File: src/rtl/nic8_pkg.sv
// Shared encodings for the 8-bit register-transfer datapath: source codes,
// destination mask bit positions and the transfer sequencer state type.
package nic8_pkg;

    localparam logic [1:0] SRC_A   = 2'b00;
    localparam logic [1:0] SRC_X   = 2'b01;
    localparam logic [1:0] SRC_IMM = 2'b10;
    localparam logic [1:0] SRC_RSV = 2'b11;

    // Destination mask is {A,B,X,Q}, A in the MSB.
    localparam int DST_A = 3;
    localparam int DST_B = 2;
    localparam int DST_X = 1;
    localparam int DST_Q = 0;

    typedef enum logic [1:0] {
        IDLE  = 2'd0,
        DRIVE = 2'd1,
        LOAD  = 2'd2,
        TURN  = 2'd3
    } xfer_state_e;

endpackage

File: src/rtl/reg_xfer_sequencer_rr_arbiter.sv
// Round-robin arbiter: the requester at index ptr has highest priority, then ptr+1, ptr+2, ...
// Latency: purely combinational, grant valid in the same cycle as req.
// Backpressure: en low forces an all-zero grant.
module rr_arbiter #(
    parameter int NREQ = 2,
    parameter int IW   = 1
) (
    input  logic [NREQ-1:0] req,
    input  logic [IW-1:0]   ptr,
    input  logic            en,
    output logic [NREQ-1:0] grant,
    output logic [IW-1:0]   idx
);

    logic found;

    always_comb begin
        grant = '0;
        idx   = '0;
        found = 1'b0;
        for (int k = 0; k < NREQ; k++) begin
            for (int i = 0; i < NREQ; i++) begin
                if (en && !found && req[i] && (((int'(ptr) + k) % NREQ) == i)) begin
                    found    = 1'b1;
                    grant[i] = 1'b1;
                    idx      = IW'(i);
                end
            end
        end
    end

endmodule

File: src/rtl/reg_xfer_sequencer.sv
// Sequences A/X/immediate -> {A,B,X,Q} transfers on the shared dbus for NREQ round-robin requesters.
// Latency: accept t, drive t+1, load+done t+2, TURN_CYCLES released cycles, next accept t+3+TURN_CYCLES.
// Backpressure: req_ready is only offered in IDLE; requesters hold req_valid until they see ready.
module reg_xfer_sequencer
    import nic8_pkg::*;
#(
    parameter int NREQ        = 2,
    parameter int DATA_W      = 8,
    parameter int TURN_CYCLES = 1
) (
    input  logic                   clk,
    input  logic                   reset,
    input  logic [NREQ-1:0]        req_valid,
    input  logic [2*NREQ-1:0]      req_src,
    input  logic [4*NREQ-1:0]      req_dst,
    input  logic [DATA_W*NREQ-1:0] req_imm,
    output logic [NREQ-1:0]        req_ready,
    output logic [NREQ-1:0]        req_done,
    output logic [NREQ-1:0]        req_err,
    output logic                   load_a,
    output logic                   load_b,
    output logic                   load_x,
    output logic                   load_q,
    output logic                   assert_bar_a,
    output logic                   assert_bar_x,
    output logic [DATA_W-1:0]      dbus_out,
    output logic                   dbus_oe,
    output logic                   busy
);

    localparam int         IW        = (NREQ > 2) ? 2 : 1;
    localparam logic [1:0] TURN_LAST = 2'(TURN_CYCLES - 1);

    xfer_state_e       state_q, state_d;
    logic [IW-1:0]     ptr_q, ptr_d;
    logic [IW-1:0]     gnt_idx_q, gnt_idx_d;
    logic [1:0]        src_q, src_d;
    logic [3:0]        dst_q, dst_d;
    logic [DATA_W-1:0] imm_q, imm_d;
    logic [1:0]        turn_cnt_q, turn_cnt_d;

    logic [3:0]        ld_vec_q, ld_vec_d;
    logic              bar_a_q, bar_a_d;
    logic              bar_x_q, bar_x_d;
    logic              oe_q, oe_d;
    logic [DATA_W-1:0] dout_q, dout_d;
    logic [NREQ-1:0]   done_q, done_d;
    logic [NREQ-1:0]   err_q, err_d;
    logic              busy_q, busy_d;

    logic              arb_en;
    logic [NREQ-1:0]   arb_grant;
    logic [IW-1:0]     arb_idx;
    logic [1:0]        sel_src;
    logic [3:0]        sel_dst;
    logic [DATA_W-1:0] sel_imm;
    logic              drv_en;
    logic [1:0]        drv_src;
    logic [DATA_W-1:0] drv_imm;

    function automatic logic [IW-1:0] next_idx(input logic [IW-1:0] i);
        if (i == IW'(NREQ - 1)) begin
            return '0;
        end
        return i + 1'b1;
    endfunction

    // No grant while reset is sampled, so a requester never sees a handshake that gets discarded.
    assign arb_en = (state_q == IDLE) && !reset;

    rr_arbiter #(
        .NREQ (NREQ),
        .IW   (IW)
    ) u_arb (
        .req   (req_valid),
        .ptr   (ptr_q),
        .en    (arb_en),
        .grant (arb_grant),
        .idx   (arb_idx)
    );

    assign req_ready = arb_grant;

    always_comb begin
        sel_src = '0;
        sel_dst = '0;
        sel_imm = '0;
        for (int i = 0; i < NREQ; i++) begin
            if (arb_grant[i]) begin
                sel_src = req_src[2*i +: 2];
                sel_dst = req_dst[4*i +: 4];
                sel_imm = req_imm[DATA_W*i +: DATA_W];
            end
        end
    end

    always_comb begin
        state_d    = state_q;
        ptr_d      = ptr_q;
        gnt_idx_d  = gnt_idx_q;
        src_d      = src_q;
        dst_d      = dst_q;
        imm_d      = imm_q;
        turn_cnt_d = turn_cnt_q;
        ld_vec_d   = '0;
        done_d     = '0;
        err_d      = '0;
        drv_en     = 1'b0;
        drv_src    = SRC_A;
        drv_imm    = '0;

        case (state_q)
            IDLE: begin
                if (|arb_grant) begin
                    gnt_idx_d = arb_idx;
                    src_d     = sel_src;
                    dst_d     = sel_dst;
                    imm_d     = sel_imm;
                    if (sel_src == SRC_RSV) begin
                        err_d      = arb_grant;
                        state_d    = TURN;
                        turn_cnt_d = TURN_LAST;
                        ptr_d      = next_idx(arb_idx);
                    end else begin
                        state_d = DRIVE;
                        drv_en  = 1'b1;
                        drv_src = sel_src;
                        drv_imm = sel_imm;
                    end
                end
            end
            DRIVE: begin
                state_d  = LOAD;
                drv_en   = 1'b1;
                drv_src  = src_q;
                drv_imm  = imm_q;
                ld_vec_d = dst_q;
                for (int i = 0; i < NREQ; i++) begin
                    if (gnt_idx_q == IW'(i)) begin
                        done_d[i] = 1'b1;
                    end
                end
            end
            LOAD: begin
                state_d    = TURN;
                turn_cnt_d = TURN_LAST;
                ptr_d      = next_idx(gnt_idx_q);
            end
            TURN: begin
                if (turn_cnt_q == 2'd0) begin
                    state_d = IDLE;
                end else begin
                    turn_cnt_d = turn_cnt_q - 2'd1;
                end
            end
            default: state_d = IDLE;
        endcase
    end

    // Driver enables are a function of the source code alone, so only one can ever be active.
    always_comb begin
        bar_a_d = 1'b1;
        bar_x_d = 1'b1;
        oe_d    = 1'b0;
        dout_d  = '0;
        if (drv_en) begin
            case (drv_src)
                SRC_A:   bar_a_d = 1'b0;
                SRC_X:   bar_x_d = 1'b0;
                SRC_IMM: begin
                    oe_d   = 1'b1;
                    dout_d = drv_imm;
                end
                default: ;
            endcase
        end
        busy_d = (state_d != IDLE);
    end

    always_ff @(posedge clk) begin
        if (reset) begin
            state_q    <= IDLE;
            ptr_q      <= '0;
            gnt_idx_q  <= '0;
            src_q      <= '0;
            dst_q      <= '0;
            imm_q      <= '0;
            turn_cnt_q <= '0;
            ld_vec_q   <= '0;
            bar_a_q    <= 1'b1;
            bar_x_q    <= 1'b1;
            oe_q       <= 1'b0;
            dout_q     <= '0;
            done_q     <= '0;
            err_q      <= '0;
            busy_q     <= 1'b0;
        end else begin
            state_q    <= state_d;
            ptr_q      <= ptr_d;
            gnt_idx_q  <= gnt_idx_d;
            src_q      <= src_d;
            dst_q      <= dst_d;
            imm_q      <= imm_d;
            turn_cnt_q <= turn_cnt_d;
            ld_vec_q   <= ld_vec_d;
            bar_a_q    <= bar_a_d;
            bar_x_q    <= bar_x_d;
            oe_q       <= oe_d;
            dout_q     <= dout_d;
            done_q     <= done_d;
            err_q      <= err_d;
            busy_q     <= busy_d;
        end
    end

    assign load_a       = ld_vec_q[DST_A];
    assign load_b       = ld_vec_q[DST_B];
    assign load_x       = ld_vec_q[DST_X];
    assign load_q       = ld_vec_q[DST_Q];
    assign assert_bar_a = bar_a_q;
    assign assert_bar_x = bar_x_q;
    assign dbus_oe      = oe_q;
    assign dbus_out     = dout_q;
    assign req_done     = done_q;
    assign req_err      = err_q;
    assign busy         = busy_q;

endmodule
File: config.mk
export PLATFORM = asap7
export DESIGN_NAME = reg_xfer_sequencer
export DESIGN_NICKNAME = d
export VERILOG_FILES = /design/src/rtl/nic8_pkg.sv /design/src/rtl/reg_xfer_sequencer_rr_arbiter.sv /design/src/rtl/reg_xfer_sequencer.sv
export SDC_FILE = /design/constraint.sdc
export NUM_CORES = 1
export LEC_CHECK = 0
export ABC_AREA = 1
export BUFFER_PORTS_ARGS = -buffer_cell BUFx2_ASAP7_75t_R
export CAP_MARGIN = 20
export CORE_ASPECT_RATIO = 1.4
export CORE_MARGIN = 1
export CORE_UTILIZATION = 54
export CORNER = WC
export DETAILED_ROUTE_END_ITERATION = 10
export MAX_ROUTING_LAYER = M5
export PLACE_DENSITY = 0.91
export SYNTH_ARGS = -nofsm -noshare
export SYNTH_HDL_FRONTEND = slang
export SYNTH_SLANG_ARGS = --single-unit
File: constraint.sdc
# times in ps, capacitances in fF
create_clock -name clk -period 585 [get_ports clk]
set_clock_uncertainty 15 [all_clocks]
set_input_delay 58.5 -clock clk [delete_from_list [all_inputs] [get_ports clk]]
set_output_delay 58.5 -clock clk [all_outputs]
set_load 0.5 [all_outputs]
==> results of run 1 <==
==> metrics by stage <==
step,util (%),instance area [um2],instances,power [mW]
floorplan,-,28.9,231,0.114
global placement,65.6,33.8,337,0.121
detailed placement,65.6,33.8,337,0.121
CTS,66.9,34.5,345,0.154
global route,66.9,34.5,345,0.158
finish,66.9,34.5,345,0.153
==> logic make-up (layout without fill, tap and decap cells) <==
logic type / Yosys count / count (layout) / share of synthesized area [%]
buffers and inverters: 64 / 116 / 11.6
and+or+nand+nor: 74 / 74 / 27.5
DFF: 40 / 40 / 40.3
AOI/OAI and AO/OA: 53 / 53 / 20.6
==> metal layers <==
metal  global-route usage [%]  share of wire (%)  wire length (um)  up-vias
M7                          -                  0                 0        -
M6                          -                  0                 0        0
M5                       4.21                8.2                40        0
M4                       2.42                8.0                39       39
M3                       15.8                 51               249      100
M2                       13.4                 33               160      979
M1                          -                  -                 -      842
==> power by group through the flow <==
stage / Sequential (mW) / Clock (mW) / Combinational [mW]
floorplan: 0.0771 / 0 / 0.0373
global placement: 0.0770 / 0 / 0.0439
detailed placement: 0.0770 / 0 / 0.0444
CTS: 0.0742 / 0.0352 / 0.0446
global route: 0.0745 / 0.0364 / 0.0469
finish: 0.0742 / 0.0345 / 0.0445
==> flip-flops by register name (all words and copies together), names as in the netlist <==
| name | count |
|---|---|
| dbus_out | 8 |
| imm_q | 8 |
| dst_q | 4 |
| ld_vec_q | 4 |
| req_done | 2 |
| req_err | 2 |
| src_q | 2 |
| state_q | 2 |
| turn_cnt_q | 2 |
| assert_bar_a | 1 |
| assert_bar_x | 1 |
| busy | 1 |
| dbus_oe | 1 |
| gnt_idx_q | 1 |
| ptr_q | 1 |
==> worst max-delay path by stage <==
stage	startpoint	endpoint	depth (start not counted)
after floorplan	state_q[1]$_SDFF_PP0_	dbus_out[4]$_SDFF_PP0_	7
after global placement	state_q[0]$_SDFF_PP0_	assert_bar_x$_SDFF_PP1_	8
after detailed placement	state_q[0]$_SDFF_PP0_	assert_bar_x$_SDFF_PP1_	8
after CTS	state_q[1]$_SDFF_PP0_	req_ready[0]	4
after global routing	state_q[1]$_SDFF_PP0_	req_ready[0]	4
final	state_q[1]$_SDFF_PP0_	req_ready[0]	4
==> placed cells by master (no fill, tap or decap) <==
cell type and instances:
OA21x2 5, AO32x1 5, NAND3x2 1, NOR2x2 1
AO22x1 8, NOR3x1 12, AND4x1 1, BUFx2 63
OAI21x1 6, AOI21x1 14, BUFx10 1, AND3x1 21
OR2x2 2, DFFHQNx1 40, NAND2x2 4, INVx1 50
NAND3x1 1, AO21x1 12, AND2x2 10, INVx3 1
OR4x1 1, NAND2x1 5, OAI22x1 3, NOR2x1 15
INVx2 1
==> final cells by class <==
class / instances / area [um2] / share of cell area [%]
inverter: 51 / 2.25 / 6.51
multi-input combinational: 127 / 13.9 / 40.3
timing repair buffer: 57 / 4.16 / 12.0
clock buffer: 7 / 0.642 / 1.86
clock inverter: 1 / 0.0729 / 0.211
sequential: 40 / 11.7 / 33.8
tap: 62 / 1.81 / 5.24
==> worst reg2reg max path, stage by stage (launching register included) <==
cell and delay, ps:
DFFHQNx1 102, NAND2x2 40, NOR2x2 39, NAND2x2 43, OAI22x1 50, NAND2x1 102, INVx1 39, OAI22x1 36
NAND2x1 21
==> synthesized netlist by cell type (2+ instances only) <==
cell | number | share of area [%]
AO22x1 | 8 | 3.6
OA21x2 | 5 | 1.8
NAND2x2 | 4 | 2.0
AND3x1 | 21 | 6.4
INVx1 | 50 | 7.6
AOI21x1 | 14 | 5.6
AO21x1 | 12 | 3.6
BUFx2 | 10 | 2.5
BUFx6f | 2 | 1.0
NAND2x1 | 5 | 1.5
AO32x1 | 5 | 2.0
OAI22x1 | 3 | 1.5
DFFHQNx1 | 40 | 40
OR2x2 | 2 | 0.60
NOR2x1 | 15 | 4.5
AND2x2 | 10 | 3.0
NOR3x1 | 12 | 6.7
OAI21x1 | 6 | 2.4
==> flow_summary_export.csv, run 1 <==
group,metric,value,unit
global_routing,first_global_vias,1949,
yosys,ys_seq_area_share,40.3,%
timing,timing.fmax,1960,MHz
floorplanning,die_area,87.2,um2
routing,antenna_left,0,
setup_path,cp-end-kind,"output pin",
global_routing,grt_pass1_wl,813,um
clocking,cts_tree,"built",
min_path,hold_class,"input port to flip-flop",
routing,finalWirelength,490,um
yosys,synthFlopType,"DFFHQNx1",
timing,grt_setup_unrepaired,"false",
clocking,clk_pin_slew,57,ps
pwr,internal_power,0.104,mW
clocking,cts-resized-gates,0,
yosys,ys_types,25,
min_path,min_path_cells,3,
setup_path,rr_endpoint,"assert_bar_x$_SDFF_PP1_",
pwr,switchingPower,0.0488,mW
setup_path,cp_common_cell,"BUFx2",
routing,vias_per_cell,5.68,
clocking,cts-htree-levels,2,
timing,final.setup.tns,0,ps
clocking,hold_buffers,0,
routing,route.vias.total,1960,
placement,io_buffers,53,
routing,wl_per_cell,1.42,um
setup_path,crit_type,"flip-flop to output pin",
pwr,pwr-share-clk,22.5,%
setup_path,path_buf_inv,2,
yosys,synth_warnings,1,
routing,drt_iter0_markers,60,
pwr,seqPwrFrac,48.4,%
final_layout,num-nets-final,314,
setup_path,critPathArrivalTime,436,ps
final_layout,fill_cells,257,
yosys,synth_fp_nets,263,
timing,hold_slack,18.6,ps
final_layout,n_antenna_cell,0,
clocking,cts_setup_buffers,0,
routing,dr.pass1.iters,2,
floorplanning,ios,54,
timing,fin_crit_sh,87.0,%
flow_run,max-cap-violations,0,
setup_path,r2r_start,"state_q[0]$_SDFF_PP0_",
min_path,min_to,"dst_q[0]$_SDFFE_PP0P_",
pwr,switching_share,31.8,%
global_routing,grt_util_all_layers,9.55,%
pwr,combPwrFrac,29.1,%
floorplanning,die_h,10.7,um
setup_path,ff2ff_setup_slack,95,ps
placement,dpl_worst_slack,105,ps
global_routing,overflow,0,
timing,finalSetupViolCount,0,
timing,layout_setup_ws,75.9,ps
global_routing,grt_max_degree,22,
clocking,clockBufferDepth,2,
setup_path,critPathRequiredTime,511,ps
routing,drc,0,
yosys,synth_seq_cells,40,
setup_path,startpoint_type,"flip-flop",
floorplanning,core,51.5,um2
min_path,hp-start,"req_dst[0]",
final_layout,drive_gt1_share,31.4,%
yosys,avgSynthCellArea,0.125,um2
status,outcome,"completed",
yosys,synthCells,231,
floorplanning,die_w,8.19,um
setup_path,slowest_stage,"DFFHQNx1",
clocking,cts_buffers,5,
final_layout,syn_to_final_growth,19.3,%
timing,relSlewSlack,43.8,%
pwr,vdd_drop_max,1.39,mV
setup_path,crit_fanout,13,
clocking,clock_sinks,40,
timing,fin_crit,509,ps
timing,drv_slew,0,
placement,dp_hpwl,387,um
timing,tightest_slew,180,ps
setup_path,slowest_delay,102,ps
timing,final-hold-violation-count,0,
setup_path,crit_family,"simple AND/OR/NAND/NOR gates",
setup_path,path_cells,"BUFx2 > NAND3x2 > NOR2x1 > BUFx2",
setup_path,reg2regPathDepth,8,
yosys,postSynth.asyncResetShare,0,%
floorplanning,std_cell_rows,31,
floorplanning,start_util,56.1,%
yosys,syn_area,28.9,um2
pwr,power.leakage,391,nW
pwr,power_density,4440,mW/mm2
clocking,clock_latency,80,ps
clocking,cts-root-buf,"BUFx2",
placement,place.gp.congestion,0.507,
(Power assumes the default switching activity.)
==> inputs of run 2 (changes only) <==
--- a/config.mk
+++ b/config.mk
@@ -5,7 +5,6 @@
 export SDC_FILE = /design/constraint.sdc
 export NUM_CORES = 1
 export LEC_CHECK = 0
-export ABC_AREA = 1
 export BUFFER_PORTS_ARGS = -buffer_cell BUFx2_ASAP7_75t_R
 export CAP_MARGIN = 20
 export CORE_ASPECT_RATIO = 1.4
@@ -15,6 +14,7 @@
 export DETAILED_ROUTE_END_ITERATION = 10
 export MAX_ROUTING_LAYER = M5
 export PLACE_DENSITY = 0.91
+export RECOVER_POWER = 100
 export SYNTH_ARGS = -nofsm -noshare
 export SYNTH_HDL_FRONTEND = slang
 export SYNTH_SLANG_ARGS = --single-unit
==> run 2 against run 1 <==
  * Register-to-register slack gained 2 ps
  * Core utilization decreased by 0.82 points
  * Sequential share of layout area rose by 1.0 points
  * Wire length grew 6.5%
  * Critical path type is now flip-flop to flip-flop
  * Final cell count down 4.9%
  * Combinational power fell by 16%
==> flow_summary_export.csv, run 2 <==
group,metric,value,unit
status,outcome,"completed",
timing,layout_setup_ws,97.0,ps
global_routing,overflow,0,
setup_path,cp-end-kind,"flip-flop",
setup_path,crit_fanout,19,
yosys,synth_most_common_cell,"DFFHQNx1",
floorplanning,die_w,8.09,um
final_layout,n_antenna_cell,0,
routing,finalWirelength,522,um
timing,finalSetupViolCount,0,
clocking,cts_setup_buffers,0,
routing,top_layer,"M5",
yosys,synthCells,213,
timing,tightest_slew,133,ps
yosys,synth_area_leaders,"DFFHQNx1 (42%), OA21x2 (7.3%), NOR2x1 (6.9%)",
clocking,cts-root-buf,"BUFx2",
yosys,syn_area,28.1,um2
setup_path,slowest_stage,"DFFHQNx1",
final_layout,syn_to_final_growth,19.3,%
clocking,clk_pin_slew,65,ps
pwr,power_density,4680,mW/mm2
timing,final-hold-violation-count,0,
setup_path,crit_family,"compound AO/OA/AOI/OAI gates",
pwr,finalPower,0.157,mW
setup_path,crit_type,"flip-flop to flip-flop",
yosys,postSynth.asyncResetShare,0,%
timing,final.setup.tns,0,ps
global_routing,grt_util_all_layers,10.1,%
routing,antenna_left,0,
routing,route.vias.total,1988,
yosys,synth_seq_cells,40,
setup_path,slowest_delay,117,ps
routing,drc,0,
placement,place.gp.congestion,0.528,
yosys,synthFlopType,"DFFHQNx1",
floorplanning,std_cell_rows,31,
setup_path,path_cells,"NAND2x1 > AND4x2 > BUFx2 > AO21x2 > OA21x2 > OA21x2",
clocking,cts_tree,"built",
global_routing,first_global_vias,1940,
setup_path,cp_common_cell,"OA21x2",
global_routing,grt_pass1_wl,840,um
routing,wl_m4,46,um
final_layout,fill_cells,267,
routing,dr_wl_m3,266,um
routing,wl_per_cell,1.59,um
yosys,ys_seq_area_share,41.6,%
routing,vias_per_cell,6.06,
placement,dp_hpwl,392,um
clocking,cts-htree-levels,2,
timing,relSlewSlack,58.3,%
yosys,yosysTopAreaCell,"DFFHQNx1",
timing,fin_crit,488,ps
min_path,hold_class,"input port to flip-flop",
timing,timing.fmax,2050,MHz
setup_path,critPathRequiredTime,635,ps
setup_path,critPathArrivalTime,538,ps
clocking,cts_buffers,5,
floorplanning,die_h,10.5,um
timing,grt_setup_unrepaired,"false",
clocking,clock_latency,84,ps
final_layout,num-nets-final,297,
routing,wl_m2,183,um
yosys,synth_warnings,1,
global_routing,grt_max_degree,20,
pwr,power.leakage,406,nW
yosys,ys_types,31,
floorplanning,die_area,85.2,um2
floorplanning,start_util,55.4,%
clocking,clockBufferDepth,2,
floorplanning,ios,54,
flow_run,max-cap-violations,0,
placement,io_buffers,53,
final_layout,mostFrequentLayoutCells,"BUFx2 (65), DFFHQNx1 (40), INVx1 (32), NOR2x1 (22), OA21x2 (20)",
timing,drv_slew,0,
yosys,synth_fp_nets,245,
setup_path,startpoint_type,"flip-flop",
yosys,synth_commonest_cells,"DFFHQNx1 (40), INVx1 (31), NOR2x1 (22), OA21x2 (20)",
final_layout,drive_gt1_share,45.5,%
yosys,avgSynthCellArea,0.132,um2
floorplanning,core,50.6,um2
routing,drt_iter0_markers,41,
routing,dr.pass1.iters,3,
setup_path,path_buf_inv,1,
yosys,synth_top_area_share,41.6,%
final_layout,fin_cells,328,
clocking,clock_sinks,40,
final_layout,final_common_cell,"BUFx2",
placement,placed_cells,319,
timing,fin_crit_sh,83.4,%
pwr,vdd_drop_max,1.17,mV
placement,dpl_worst_slack,72.3,ps
[run 2: kinds of logic after synthesis]
group,synth area share [%]
buf+inv,11.7
compound gates,22.0
flops,41.6
simple gates,24.7
[run 2: repair_timing]
action                                 4_1_cts  5_1_grt
endpoints found under the hold margin        2        0
hold buffers                                 1        0
gates resized for setup                      0        0
[run 2: worst min-delay path, stage by stage]
cell and delay [ps]:
BUFx2 23, AO32x1 28, OA21x2 35
[run 2: path summary, 6_finish.rpt]
| path | end | from | slack [ps] | cells after the start |
|---|---|---|---|---|
| max | busy$_SDFF_PP0_ | ptr_q$_SDFFE_PP0P_ | 97 | 6 |
| min | dst_q[1]$_SDFFE_PP0P_ | req_dst[5] | 14 | 3 |
| max reg2reg | busy$_SDFF_PP0_ | ptr_q$_SDFFE_PP0P_ | 97 | 6 |
| min reg2reg | ld_vec_q[0]$_SDFF_PP0_ | dst_q[0]$_SDFFE_PP0P_ | 63 | 1 |
[run 2: layout make-up]
cell class / count / area, um2 / area share (%)
clock buffers: 6 / 0.802 / 2.40
clock inverters: 2 / 0.190 / 0.566
multi-input cells: 123 / 13.1 / 39.0
flip-flops and latches: 40 / 11.7 / 34.8
well taps: 62 / 1.81 / 5.40
inverters: 35 / 1.57 / 4.70
repair buffers: 60 / 4.37 / 13.1
[run 2: stage by stage]
stage | util [%] | hold WS, ps | instance area [um2]
floorplan | - | 64.3 | 28.1
global placement | 64.2 | 69.3 | 32.5
detailed placement | 64.2 | 70.3 | 32.5
global route | 66.1 | 8.13 | 33.5
CTS | 66.3 | 12.6 | 33.6
finish | 66.1 | 13.8 | 33.5
[run 2: power by group]
part           switching, mW  internal (mW)
Clock                 0.0232         0.0220
Combinational         0.0195         0.0174
Sequential           0.00290         0.0712
[run 2: per-layer routing]
metal  GRT usage (%)  up-vias
M7                 -        -
M5              3.27        0
M4              2.56       30
M3              16.9      102
M6                 -        0
M1                 -      819
M2              14.7     1037
